File: src/rtl/pipe_stage_skid.sv
// Pipeline-stage register with a valid/ready handshake and a 2-entry skid buffer.
// Registered in_ready, synchronous flush to bubble, saturating stall counter.
module pipe_stage_skid #(
    parameter int unsigned       DATA_W       = 65,
    parameter logic [DATA_W-1:0] BUBBLE_VALUE = DATA_W'('h13),
    parameter int unsigned       CNT_W        = 16
) (
    input  logic              clk,
    input  logic              rst,
    input  logic              in_valid,
    output logic              in_ready,
    input  logic [DATA_W-1:0] in_data,
    output logic              out_valid,
    input  logic              out_ready,
    output logic [DATA_W-1:0] out_data,
    input  logic              flush,
    output logic [CNT_W-1:0]  stall_cnt
);

    logic [DATA_W-1:0] m_q, s_q, m_n, s_n;
    logic              m_v, s_v, m_v_n, s_v_n;
    logic              rdy_q;
    logic [CNT_W-1:0]  cnt_q;
    logic              in_fire, out_fire;

    assign in_ready  = rdy_q;
    assign out_valid = m_v;
    assign out_data  = m_v ? m_q : BUBBLE_VALUE;
    assign stall_cnt = cnt_q;

    assign in_fire  = in_valid & rdy_q;
    assign out_fire = m_v & out_ready;

    always_comb begin
        m_n   = m_q;
        s_n   = s_q;
        m_v_n = m_v;
        s_v_n = s_v;
        if (flush) begin
            m_n   = BUBBLE_VALUE;
            s_n   = BUBBLE_VALUE;
            m_v_n = 1'b0;
            s_v_n = 1'b0;
        end else if (out_fire || !m_v) begin
            if (s_v) begin
                // Skid entry is older than anything arriving now: promote it first.
                m_n   = s_q;
                m_v_n = 1'b1;
                if (in_fire) begin
                    s_n = in_data;
                end else begin
                    s_v_n = 1'b0;
                end
            end else begin
                m_n   = in_data;
                m_v_n = in_fire;
            end
        end else if (in_fire) begin
            s_n   = in_data;
            s_v_n = 1'b1;
        end
    end

    always_ff @(posedge clk or posedge rst) begin
        if (rst) begin
            m_q   <= BUBBLE_VALUE;
            s_q   <= BUBBLE_VALUE;
            m_v   <= 1'b0;
            s_v   <= 1'b0;
            rdy_q <= 1'b1;
        end else begin
            m_q   <= m_n;
            s_q   <= s_n;
            m_v   <= m_v_n;
            s_v   <= s_v_n;
            // Ready is its own flop so back-pressure never goes combinational upstream.
            rdy_q <= ~s_v_n;
        end
    end

    always_ff @(posedge clk or posedge rst) begin
        if (rst) begin
            cnt_q <= '0;
        end else if (m_v && !out_ready && (cnt_q != '1)) begin
            cnt_q <= cnt_q + CNT_W'(1);
        end
    end

endmodule

File: config.mk
export PLATFORM = asap7
export DESIGN_NAME = pipe_stage_skid
export DESIGN_NICKNAME = d
export VERILOG_FILES = /design/src/rtl/pipe_stage_skid.sv
export SDC_FILE = /design/constraint.sdc
export NUM_CORES = 1
export LEC_CHECK = 0
export BUFFER_PORTS_ARGS = -buffer_cell BUFx2_ASAP7_75t_R
export CAP_MARGIN = 0
export CORE_MARGIN = 2
export CORE_UTILIZATION = 37
export CORNER = BC
export DETAILED_ROUTE_END_ITERATION = 16
export SYNTH_ARGS = -nofsm -noshare
export SYNTH_HDL_FRONTEND = slang
export SYNTH_SLANG_ARGS = --single-unit
File: constraint.sdc
# times in ps, capacitances in fF
create_clock -name clk -period 400 [get_ports clk]
set_input_delay 40 -clock clk [delete_from_list [all_inputs] [get_ports clk]]
set_output_delay 40 -clock clk [all_outputs]
set_load 1 [all_outputs]
Word level (Yosys, flattened, before mapping)
Cells that the tools add are included.

Bits in registers: 149. Input port bits: 70. Output and inout port bits: 83. Logic and storage cells: 34.

Add/sub/neg operators: 1. Eq/ne operators: 2. Multiplexer cells: 16. Bitwise gates (word level): 3. Reduce and logical (&&, ||, !) cells: 6.

Operator list (number): 65-bit two-way mux (8); 16-bit by 1-bit adder with 16-bit output, second input constant (1); 16-bit != test, second input constant (1); 1-bit two-way mux (8); 3-bit != test, second input constant (1); 1-bit bitwise AND (2); 1-bit logical AND (2); 1-bit logical NOT (2); 2-bit nonzero test (1); 1-bit logical OR (1); 1-bit NOT (1).

Longest topological paths before layout
Gate-level depths: netlist of run 1.

Depth in word-level cells: 6. Depth in mapped cells: 7. Depth with buffers taken out: 4.

Worst setup path before layout of run 1
OpenSTA, ideal clock, no wires.

Path kind: flip-flop to flip-flop. Start point: register cnt_q[1], in the netlist stall_cnt[1]. End point: register cnt_q[11], in the netlist stall_cnt[11]. Setup time: 15.3 ps. Arrival: 176.1 ps. Data required time: 384.7 ps. Setup slack: 208.7 ps. Stages on the path, launching flop included: 5. Buffers on the path: 0. Clock period less this slack: 191.3 ps. Cells stage by stage: DFFASRHQNx1 -> OR5x1 -> OR3x2 -> OR5x1 -> XNOR2x1.

Cells in the longest elaborated chain, start to end: 2. Elaborated cells on any way between the ends: 3. Those cells by class: add/sub (1); eq/ne (1); reduce/logical (1).

Ends and longest elaborated chain: start: declaration (RTL line 23) `logic [CNT_W-1:0] cnt_q;`; start signal: assignment (RTL line 85) `cnt_q <= cnt_q + CNT_W'(1);`; branches (longest 2 deep; another with 16-bit by 1-bit adder with 16-bit output).

Parallel ways; which one is timed is not known. A chain may end at the register's enable or synchronous reset.

Final worst setup path of run 1
Start point: register m_v, in the netlist out_valid. End point: output port out_data[0].

Cells in the longest elaborated chain, start to end: 1.

Ends and longest elaborated chain: start: declaration (RTL line 21) `logic m_v, s_v, m_v_n, s_v_n;`; start signal: assignment (RTL line 74) `m_v <= m_v_n;`; 65-bit two-way mux (RTL line 28) `assign out_data = m_v ? m_q : BUBBLE_VALUE;`; end: declaration (RTL line 15) `output logic [DATA_W-1:0] out_data,`.

Every way passes these cells.

==> metrics, run 1 <==
status finished, final reports clean; crit-path max FO 59; Post CTS Setup Buffer Count 0; Total Routing Usage GR 7.11%; slowest CP cell DFFASRHQNx1; # Max-Cap Violations 0; Chip Height 21.4 um; worst stage delay on the critical path 73 ps; Cell Area, Placed 130 um2; Num CTS Buffers 17; post-route clock skew 4.09 ps; Worst setup SP type register; clock network fraction of total power 39.0%; M4 Track Usage GR 2.28%; most common cell after layout, fill and taps aside BUFx2; fillcell total 1554; Gate power share 22.4%; CP arrival 279 ps; crit-path leading delay family buffers and inverters; Final Util 47.5%; layer with the highest usage M2; WL M2 1120 um; RSZ-0062 raised after global routing false; M3 wire len 1260 um; I/O pin count 153; H-tree lvl count 4; slew margin rel. 36.5%; Crit path buffers/inverters 3; M3 usage 13.4%; setup slack, reg-to-reg 116 ps; mapped cell area 112 um2; Final setup viols 0; Pint 934 uW; Total Routed Length 2700 um; dpl ws 126 ps; FF-to-FF path depth 5; I/O Buffers 152; design area 140 um2; sw frac 32.8%; layout overhead on the synthesized area 24.6%; Crit Path Category reg -> out; hold depth 4; GR Overflow Total 0; RePlAce Congestion 0.539; first-pass GRT wire length 4170 um; critical path capture point type primary output; Synth Warn # 1; Clock Sinks 149; switching power 457 uW; ys async rst share 100%; LEAKAGE 60.0 nW; sequential share of the synthesized area 50.2%; max-slew violations 0; Post-Syn Instances 692; CTS tree built; PostCTS Resize Cnt 0; post-synthesis register bit count 149; Required @ worst endpoint 360 ps; Clk Latency, worst-skew pair 63 ps; Syn Area/Cell 0.162 um2; vias 8072; Tcrit/Tclk final 79.8%; Die Wd 21.4 um; Remaining DRCs 0; Peak Freq 3130 MHz; root buffer cell BUFx4; die area 459 um2; 1st-pass router iterations 4; vias in the first global route 7354; most used cells in the layout excluding fill and tap cells 216 x BUFx2, 149 x DFFASRHQNx1, 149 x TIEHIx1; WL M4 215 um; placed wire-length estimate 1790 um; layout cell share with drive strength beyond 1 39.4%; IR drop worst, VDD 4610 uV; sequential share of power 38.6%; slew at the pin with the worst max-slew slack 203 ps; Core ar. 295 um2; Critical Path Stages 4; Cell Pwr Density 9930 nW/um2; post-synth cell types 24; worst path cell trace BUFx6f > INVx1 > NAND2x1 > BUFx2; final antenna-violating net count 0; Starting Density 38.1%; number of core rows 63; worst hold path class in -> reg; final hold vios 0; Tmin final 319 ps; ANT cells 0; DR vias/cell 6.96; M2 GRT Util 17.1%; Setup TNS 0 ps; Layout Nets 1090; DRT iter0 DRCs 203; drt wl/cell 2.33 um; largest net degree at the start of global routing 132; CTS clk-pin slew, worst paths 12 ps; Main synth FF type DFFASRHQNx1; Max Root-Sink Buffers 2; setup ws final 80.9 ps
## cell usage after synthesis, types with 3 or more instances
| cell | count | share of area (%) |
|---|---|---|
| XNOR2x2 | 5 | 0.71 |
| XNOR2x1 | 4 | 0.62 |
| NAND2x1 | 134 | 10 |
| OR3x1 | 10 | 0.78 |
| AOI211x1 | 62 | 9.6 |
| AND2x2 | 5 | 0.39 |
| OA211x2 | 128 | 13 |
| NOR2x1 | 71 | 5.5 |
| BUFx2 | 61 | 4.0 |
| DFFASRHQNx1 | 149 | 50 |
| INVx1 | 25 | 0.97 |
| AOI21x1 | 6 | 0.62 |
| OR5x1 | 4 | 0.41 |
| BUFx3 | 6 | 0.47 |
| OA21x2 | 3 | 0.27 |
| OR4x1 | 8 | 0.73 |
| AO21x1 | 4 | 0.31 |
## metal layers
metal | share of wire (%) | vias up
M3 | 47 | 407
M7 | 0 | -
M6 | 0 | 0
M2 | 41 | 4636
M4 | 8.0 | 100
M1 | - | 2929
M5 | 4.1 | 0
## state kept, by name (all words and copies together), names as in the netlist
name / count
m_q: 65
s_q: 65
s_v: 1
stall_cnt: 16
in_ready: 1
out_valid: 1
## power by group through the flow
stage / Clock (mW) / Sequential [mW] / Combinational (mW)
after floorplan: 0 / 0.529 / 0.234
after global placement: 0 / 0.546 / 0.298
after detailed placement: 0 / 0.545 / 0.300
after CTS: 0.553 / 0.537 / 0.315
after global routing: 0.568 / 0.542 / 0.331
final: 0.543 / 0.537 / 0.311
## tightest hold or removal path, cell delays in order
cell	delay (ps)
BUFx2	11
INVx1	9
OA21x2	17
NOR2x1	6
## area by class of cell
| class | count | area, um2 | area share [%] |
|---|---|---|---|
| Sequential cell | 149 | 56.5 | 40.3 |
| Multi-Input combinational cell | 449 | 49.8 | 35.6 |
| Timing Repair Buffer | 229 | 17.4 | 12.4 |
| Tie cell | 149 | 6.52 | 4.65 |
| Clock buffer | 22 | 4.26 | 3.04 |
| Tap cell | 126 | 3.67 | 2.62 |
| Inverter | 25 | 1.12 | 0.801 |
| Clock inverter | 10 | 0.846 | 0.604 |
## kinds of logic (layout without fill, tap and decap cells)
group           count (synthesis)  after routing  synth area share, %
compound gates                203            203                 24.1
xor+xnor                        9              9                 1.34
buf+inv                        93            286                 5.52
flops                         149            149                 50.2
other cells                     1            149               0.0389
simple gates                  237            237                 18.7
## stage by stage
| step | total power [mW] | hold WS [ps] | instances |
|---|---|---|---|
| 2_1_floorplan | 0.763 | 42.4 | 840 |
| 3_3_place_gp | 0.844 | 43.8 | 1063 |
| 3_5_place_dp | 0.845 | 43.7 | 1063 |
| 4_1_cts | 1.41 | 5.79 | 1158 |
| 5_1_grt | 1.44 | 5.65 | 1159 |
| 6_report | 1.39 | 8.45 | 1159 |
## final timing paths
check / startpoint / to
worst max-delay path: out_valid$_DFFE_PP0P_ / out_data[0]
worst min-delay path: in_valid / out_valid$_DFFE_PP0P_
worst max register to register: out_valid$_DFFE_PP0P_ / s_q[61]$_DFFE_PP0P_
worst min register to register: m_q[10]$_DFFE_PP0P_ / m_q[10]$_DFFE_PP0P_
max in group asynchronous: rst / stall_cnt[2]$_DFFE_PP0P_
min in group asynchronous: rst / m_q[5]$_DFFE_PP0P_
## repair_timing
item                       4_1_cts  5_1_grt
hold endpoints to repair        63        0
setup endpoints to repair        0        0
hold buffers                    63        0
(Power assumes the default switching activity.)
==> run 2, diff against run 1 <==
==> constraint.sdc (replaced) <==
# times in ps, capacitances in fF
create_clock -name clk -period 290 [get_ports clk]
set_input_delay 29 -clock clk [delete_from_list [all_inputs] [get_ports clk]]
set_output_delay 29 -clock clk [all_outputs]
set_load 1 [all_outputs]
==> run 2 against run 1 <==
Largest cell class unchanged. Die area stayed put. Routed wire length is 0.15% higher. The flow now finishes with violations (slew limit). Final area up 4.5%. Sequential share of layout area shrank 1.8 points. Worst hold slack got worse by 2.8 ps. Sequential power rose by 38%. Clock power rose by 40%. Clock skew grew 0.32 ps. Count of clock-buffer cells in the layout down 1. Core utilization is 2.2 points higher. Flip-flop and latch count did not move. Critical path type is now reg -> reg.
==> metrics, run 2 (synthesized netlist as in run 1, its figures left out) <==
status finished, violations left (was finished, final reports clean); violated checks slew limit; # Max-Cap Violations 0 (unchanged); most used cells in the layout excluding fill and tap cells 288 x BUFx2, 149 x DFFASRHQNx1, 149 x TIEHIx1 (was 216 x BUFx2, 149 x DFFASRHQNx1, 149 x TIEHIx1); critical path capture point type register (was primary output); max layer used M5 (unchanged); Total Routed Length 2710 um (was 2700 um); slew margin rel. -16.8% (was 36.5%); Starting Density 38.1% (unchanged); design area 146 um2 (was 140 um2); slew at the pin with the worst max-slew slack 374 ps (was 203 ps); Core ar. 295 um2 (unchanged); Crit Path Category reg -> reg (was reg -> out); RSZ-0062 raised after global routing false (unchanged); post-route clock skew 4.42 ps (was 4.09 ps); R2R Path End m_q[19]$_DFFE_PP0P_ (was s_q[61]$_DFFE_PP0P_); Worst setup SP type register (unchanged); RePlAce Congestion 0.543 (was 0.539); largest net degree at the start of global routing 132 (unchanged); Cell Area, Placed 131 um2 (was 130 um2); first-pass GRT wire length 4240 um (was 4170 um); Cell Pwr Density 13400 nW/um2 (was 9930 nW/um2); DRT iter0 DRCs 267 (was 203); fillcell total 1575 (was 1554); Final setup viols 0 (unchanged); max-slew violations 47 (was 0); Worst Hold Launch in_data[33] (was in_valid); CTS clk-pin slew, worst paths 15 ps (was 12 ps); Setup TNS 0 ps (unchanged); CP arrival 342 ps (was 279 ps); WL M4 226 um (was 215 um); setup ws final 0.191 ps (was 80.9 ps); vias 8359 (was 8072); DR vias/cell 6.75 (was 6.96); Num CTS Buffers 17 (unchanged); Clock Sinks 149 (unchanged); Required @ worst endpoint 342 ps (was 360 ps); hold endpoint m_q[33]$_DFFE_PP0P_ (was out_valid$_DFFE_PP0P_); die area 459 um2 (unchanged); vias in the first global route 7758 (was 7354); ANT cells 0 (unchanged); worst r2r src s_v$_DFF_PP0_ (was out_valid$_DFFE_PP0P_); setup slack, reg-to-reg 0.2 ps (was 116 ps); Max Root-Sink Buffers 2 (unchanged); Die Wd 21.4 um (unchanged); FF-to-FF path depth 4 (was 5); crit-path max FO 131 (was 59); GR Overflow Total 0 (unchanged); Tmin final 290 ps; WL M2 1050 um (was 1120 um); layout overhead on the synthesized area 30.2% (was 24.6%); Final Util 49.7% (was 47.5%); number of core rows 63 (unchanged); final antenna-violating net count 0 (unchanged); root buffer cell BUFx4 (unchanged); drt wl/cell 2.19 um (was 2.33 um); most common cell after layout, fill and taps aside BUFx2 (unchanged); Layout Nets 1170 (was 1090); final hold vios 0 (unchanged); 1st-pass router iterations 4 (unchanged); hold depth 5 (was 4); Remaining DRCs 0 (unchanged); H-tree lvl count 4 (unchanged); Tcrit/Tclk final 99.9%; dpl ws 59.2 ps (was 126 ps); Clk Latency, worst-skew pair 64 ps (was 63 ps); layout cell share with drive strength beyond 1 43.8% (was 39.4%); I/O pin count 153 (unchanged); CTS tree built (unchanged); Peak Freq 3450 MHz; Total Routing Usage GR 7.14% (was 7.11%); LEAKAGE 63.9 nW (was 60.0 nW); I/O Buffers 152 (unchanged); placed wire-length estimate 1830 um (was 1790 um); IR drop worst, VDD 5570 uV (was 4610 uV); Chip Height 21.4 um (unchanged); M3 wire len 1320 um (was 1260 um); worst hold path class in -> reg (unchanged)
==> run 2: cell types whose count changed in the layout (fill, tap and decap cells not counted), moves of 2 or more <==
cell,before,now
BUFx2,216,288
BUFx6f,4,10
INVx3,5,1
INVx5,2,6
BUFx3,9,11
==> run 2: metrics by stage <==
step	total power, mW	instances	hold slack [ps]
finish	1.96	1239	5.61
global route	2.02	1239	3.60
CTS	1.97	1239	3.51
detailed placement	1.17	1071	43.8
global placement	1.17	1071	43.9
floorplan	1.05	840	37.5
==> run 2: cell type report <==
type                            count  area, um2  area share [%]
Timing Repair Buffer              309       23.4            16.0
Sequential cell                   149       56.5            38.6
Inverter                           25       1.14           0.777
Clock buffer                       21       4.13            2.82
Clock inverter                     11       1.28           0.876
Tap cell                          126       3.67            2.51
Multi-Input combinational cell    449       49.8            34.0
Tie cell                          149       6.52            4.45
==> run 2: worst max-delay path by stage <==
stage | start | end | slack, ps | cells past startpoint
2_1_floorplan | rst | in_ready$_DFF_PP1_ | 61 | 1
3_3_place_gp | out_valid$_DFFE_PP0P_ | s_q[46]$_DFFE_PP0P_ | 62 | 5
3_5_place_dp | out_valid$_DFFE_PP0P_ | s_q[41]$_DFFE_PP0P_ | 59 | 5
4_1_cts | out_valid$_DFFE_PP0P_ | out_data[0] | 12 | 4
5_1_grt | out_valid$_DFFE_PP0P_ | out_data[52] | 10 | 3
6_report | s_v$_DFF_PP0_ | m_q[19]$_DFFE_PP0P_ | 0.2 | 4
==> run 2: worst max-delay path, stage by stage (launching register included) <==
cell         delay (ps)
DFFASRHQNx1          46
BUFx6f               35
NAND2x1              50
OA211x2              24
AOI211x1             10
==> run 2: power by group <==
group,leakage (nW),switching [mW],internal (mW)
Sequential,16.2,0.0899,0.650
Combinational,43.0,0.224,0.231
Clock,4.74,0.338,0.422
Total,63.9,0.653,1.30
==> run 2: layer usage <==
metal	vias to the layer above	global-route usage (%)
M6	0	0
M5	0	2.16
M3	481	14.0
M2	4678	16.4
M7	-	0
M4	111	2.40
M1	3089	-
==> run 2: what timing repair did <==
item | 4_1_cts | 5_1_grt
gates resized for setup | 0 | 1
hold buffers | 136 | 0
hold endpoints to repair | 159 | 0
setup buffers | 0 | 0
setup endpoints to repair | 0 | 3
==> run 3, diff against run 2 <==
--- a/config.mk
+++ b/config.mk
@@ -5,12 +5,14 @@
 export SDC_FILE = /design/constraint.sdc
 export NUM_CORES = 1
 export LEC_CHECK = 0
+export ABC_AREA = 1
 export BUFFER_PORTS_ARGS = -buffer_cell BUFx2_ASAP7_75t_R
 export CAP_MARGIN = 0
 export CORE_MARGIN = 2
 export CORE_UTILIZATION = 37
 export CORNER = BC
 export DETAILED_ROUTE_END_ITERATION = 16
+export HOLD_SLACK_MARGIN = 2.0
 export SYNTH_ARGS = -nofsm -noshare
 export SYNTH_HDL_FRONTEND = slang
 export SYNTH_SLANG_ARGS = --single-unit
==> constraint.sdc (replaced) <==
# times in ps, capacitances in fF
create_clock -name clk -period 275 [get_ports clk]
set_input_delay 27.5 -clock clk [delete_from_list [all_inputs] [get_ports clk]]
set_output_delay 27.5 -clock clk [all_outputs]
set_load 1 [all_outputs]
==> run 3 against run 2 <==
The run now ends clean. Sequential share of layout area down 1.1 points. Flip-flop and latch count is the same. Sequential power is 3.9% lower. Clock skew grew 0.63 ps. Routed wire length decreased by 1.6%. Largest cell class unchanged. Worst setup slack improved by 11 ps.
==> metrics, run 3 <==
worst hold slack 4.40 ps (was 5.61 ps); setup ws final 11.2 ps (was 0.191 ps); I/O pin count 153 (unchanged); die area 459 um2 (about the same); worst hold path class in -> reg (unchanged); ys async rst share 100% (unchanged); CTS clk-pin slew, worst paths 13 ps (was 15 ps); ANT cells 0 (unchanged); root buffer cell BUFx4 (unchanged); hold buffers post-CTS 192 (was 136); most used cells in the layout excluding fill and tap cells 348 x BUFx2, 214 x NOR2x1, 149 x DFFASRHQNx1, 149 x TIEHIx1, 116 x AO21x1 (was 288 x BUFx2, 149 x DFFASRHQNx1, 149 x TIEHIx1); Crit Path Category reg -> out (was reg -> reg); Pint 1.31 mW (was 1.30 mW); synth top area cells DFFASRHQNx1 50%, NOR2x1 17%, AO21x1 9.0% (was DFFASRHQNx1 50%, OA211x2 13%, NAND2x1 10%); post-synth cell types 28 (was 24); FF-to-FF path depth 9 (was 4); slowest CP cell DFFASRHQNx1 (was NAND2x1); Non-Filler Instances 1394 (was 1239); worst stage delay on the critical path 51 ps (was 50 ps); switching power 674 uW (was 653 uW); Final setup viols 0 (unchanged); drt wl/cell 1.91 um (was 2.19 um); Starting Density 38.1% (about the same); Tcrit/Tclk final 95.9%; clock network fraction of total power 41.0% (was 38.9%); Clk Latency, worst-skew pair 64 ps (about the same); # Max-Cap Violations 0 (unchanged); RePlAce Congestion 0.522 (was 0.543); Chip Height 21.4 um (about the same); Core ar. 295 um2 (unchanged); Cell Pwr Density 13100 nW/um2 (was 13400 nW/um2); worst r2r src out_valid$_DFFE_PP0P_ (was s_v$_DFF_PP0_); number of core rows 63 (unchanged); GR Overflow Total 0 (unchanged); I/O Buffers 152 (unchanged); crit-path leading delay family buffers and inverters (was simple AND/OR/NAND/NOR gates); status finished, final reports clean (was finished, violations left); Post-Syn Instances 774 (was 692); layout cell share with drive strength beyond 1 34.5% (was 43.8%); Die Wd 21.4 um (about the same); Clock Sinks 149 (unchanged); top cell type's share of synthesized area 50.3% (was 50.2%); Worst setup SP type register (unchanged); max-slew violations 0 (was 47); Setup TNS 0 ps (unchanged); vias 8633 (was 8359); Critical Path Stages 3 (was 4); Synth Warn # 1 (unchanged); Worst Hold Launch in_data[11] (was in_data[33]); Final Util 51.1% (was 49.7%); 1st-pass router iterations 4 (unchanged); CTS tree built (unchanged); slew margin rel. 50.0% (was -16.8%); DR vias/cell 6.19 (was 6.75); Required @ worst endpoint 248 ps (was 342 ps); top cells by count, synth 214 x NOR2x1, 149 x DFFASRHQNx1, 116 x AO21x1 (was 149 x DFFASRHQNx1, 134 x NAND2x1, 128 x OA211x2); layout overhead on the synthesized area 34.3% (was 30.2%); Peak Freq 3790 MHz; Main synth FF type DFFASRHQNx1 (unchanged); largest net degree at the start of global routing 64 (was 132); cell taking the most area after synthesis DFFASRHQNx1 (unchanged); Crit path buffers/inverters 2 (was 1); Post CTS Setup Buffer Count 0 (unchanged); Total Routing Usage GR 7.05% (was 7.14%); hold endpoint m_q[11]$_DFFE_PP0P_ (was m_q[33]$_DFFE_PP0P_); first-pass GRT wire length 4220 um (was 4240 um); IR drop worst, VDD 5900 uV (was 5570 uV); Remaining DRCs 0 (unchanged); final hold vios 0 (unchanged); vias in the first global route 8234 (was 7758); sequential share of power 35.9% (was 37.9%); slew at the pin with the worst max-slew slack 160 ps (was 374 ps); H-tree lvl count 4 (unchanged); critical path capture point type primary output (was register); mapped cell area 112 um2 (about the same); Total Routed Length 2670 um (was 2710 um); post-synthesis register bit count 149 (unchanged); RSZ-0062 raised after global routing false (unchanged); most common cell after layout, fill and taps aside BUFx2 (unchanged); Syn Area/Cell 0.145 um2 (was 0.162 um2); post-route clock skew 5.05 ps (was 4.42 ps); R2R Path End s_q[49]$_DFFE_PP0P_ (was m_q[19]$_DFFE_PP0P_); setup slack, reg-to-reg 18 ps (was 0.2 ps); Num CTS Buffers 17 (unchanged); hold depth 4 (was 5); crit-path max FO 63 (was 131); sw frac 34.0% (was 33.4%); Gate power share 23.1% (was 23.3%); LEAKAGE 67.5 nW (was 63.9 nW); Max Root-Sink Buffers 2 (unchanged); most frequent cell after synthesis NOR2x1 (was DFFASRHQNx1); sequential share of the synthesized area 50.3% (was 50.2%); worst path cell trace BUFx6f > NOR2x1 > BUFx2 (was BUFx6f > NAND2x1 > OA211x2 > AOI211x1); CP arrival 236 ps (was 342 ps); PostCTS Resize Cnt 0 (unchanged); DRT iter0 DRCs 193 (was 267); Tmin final 264 ps; placed wire-length estimate 1750 um (was 1830 um); dpl ws 53.7 ps (was 59.2 ps); Layout Nets 1325 (was 1170); placed insts 1166 (was 1071); final antenna-violating net count 0 (unchanged)
## run 3: layout make-up
type / instances / area (um2)
tie: 149 / 6.52
timing repair buffer: 363 / 27.2
inverter: 92 / 4.14
fill: 1590 / 144
clock buffer: 21 / 4.18
sequential: 149 / 56.5
tap: 126 / 3.67
multi-input combinational: 483 / 47.4
clock inverter: 11 / 1.24
## run 3: worst max-delay path by stage
stage	end	startpoint	slack (ps)
5_1_grt	out_data[49]	out_valid$_DFFE_PP0P_	12
6_report	out_data[26]	out_valid$_DFFE_PP0P_	11
2_1_floorplan	in_ready$_DFF_PP1_	rst	48
3_5_place_dp	stall_cnt[13]$_DFFE_PP0P_	stall_cnt[1]$_DFFE_PP0P_	54
3_3_place_gp	stall_cnt[13]$_DFFE_PP0P_	stall_cnt[1]$_DFFE_PP0P_	56
4_1_cts	out_data[60]	out_valid$_DFFE_PP0P_	23
## run 3: through the flow
| stage | power (mW) | instance area [um2] |
|---|---|---|
| 2_1_floorplan | 1.02 | 119 |
| 6_report | 1.98 | 151 |
| 3_3_place_gp | 1.13 | 131 |
| 5_1_grt | 2.05 | 151 |
| 4_1_cts | 2.00 | 151 |
| 3_5_place_dp | 1.13 | 131 |
## run 3: cells by family (layout without fill, tap and decap cells)
kind of cell	Yosys count	count (layout)	synth area share [%]
AND/OR/NAND/NOR	261	261	20.8
buffers and inverters	141	487	7.50
other	1	149	0.0389
AO/OA/AOI/OAI	210	210	19.7
flip-flops	149	149	50.3
XOR/XNOR	12	12	1.71
## run 3: per-layer routing
metal  routed length, um  part of all wire [%]  up-vias  GRT usage (%)
M7                     0                     0        -              0
M6                     0                     0        0              0
M5                    98                   3.7        0           1.94
M4                   216                   8.1       99           2.35
M3                  1290                    48      447           14.3
M2                  1060                    40     4800           15.8
M1                     -                     -     3287              -
## run 3: power groups by stage
stage	clock (mW)	combinational, mW	sequential [mW]
after floorplan	0	0.305	0.717
after global placement	0	0.405	0.723
after detailed placement	0	0.405	0.725
after CTS	0.824	0.461	0.713
after global routing	0.848	0.486	0.717
final	0.813	0.458	0.711
## run 3: worst min-delay path, cell delays in order
cell and delay, ps:
BUFx2 11, BUFx2 13, AO21x1 13, AO22x1 14
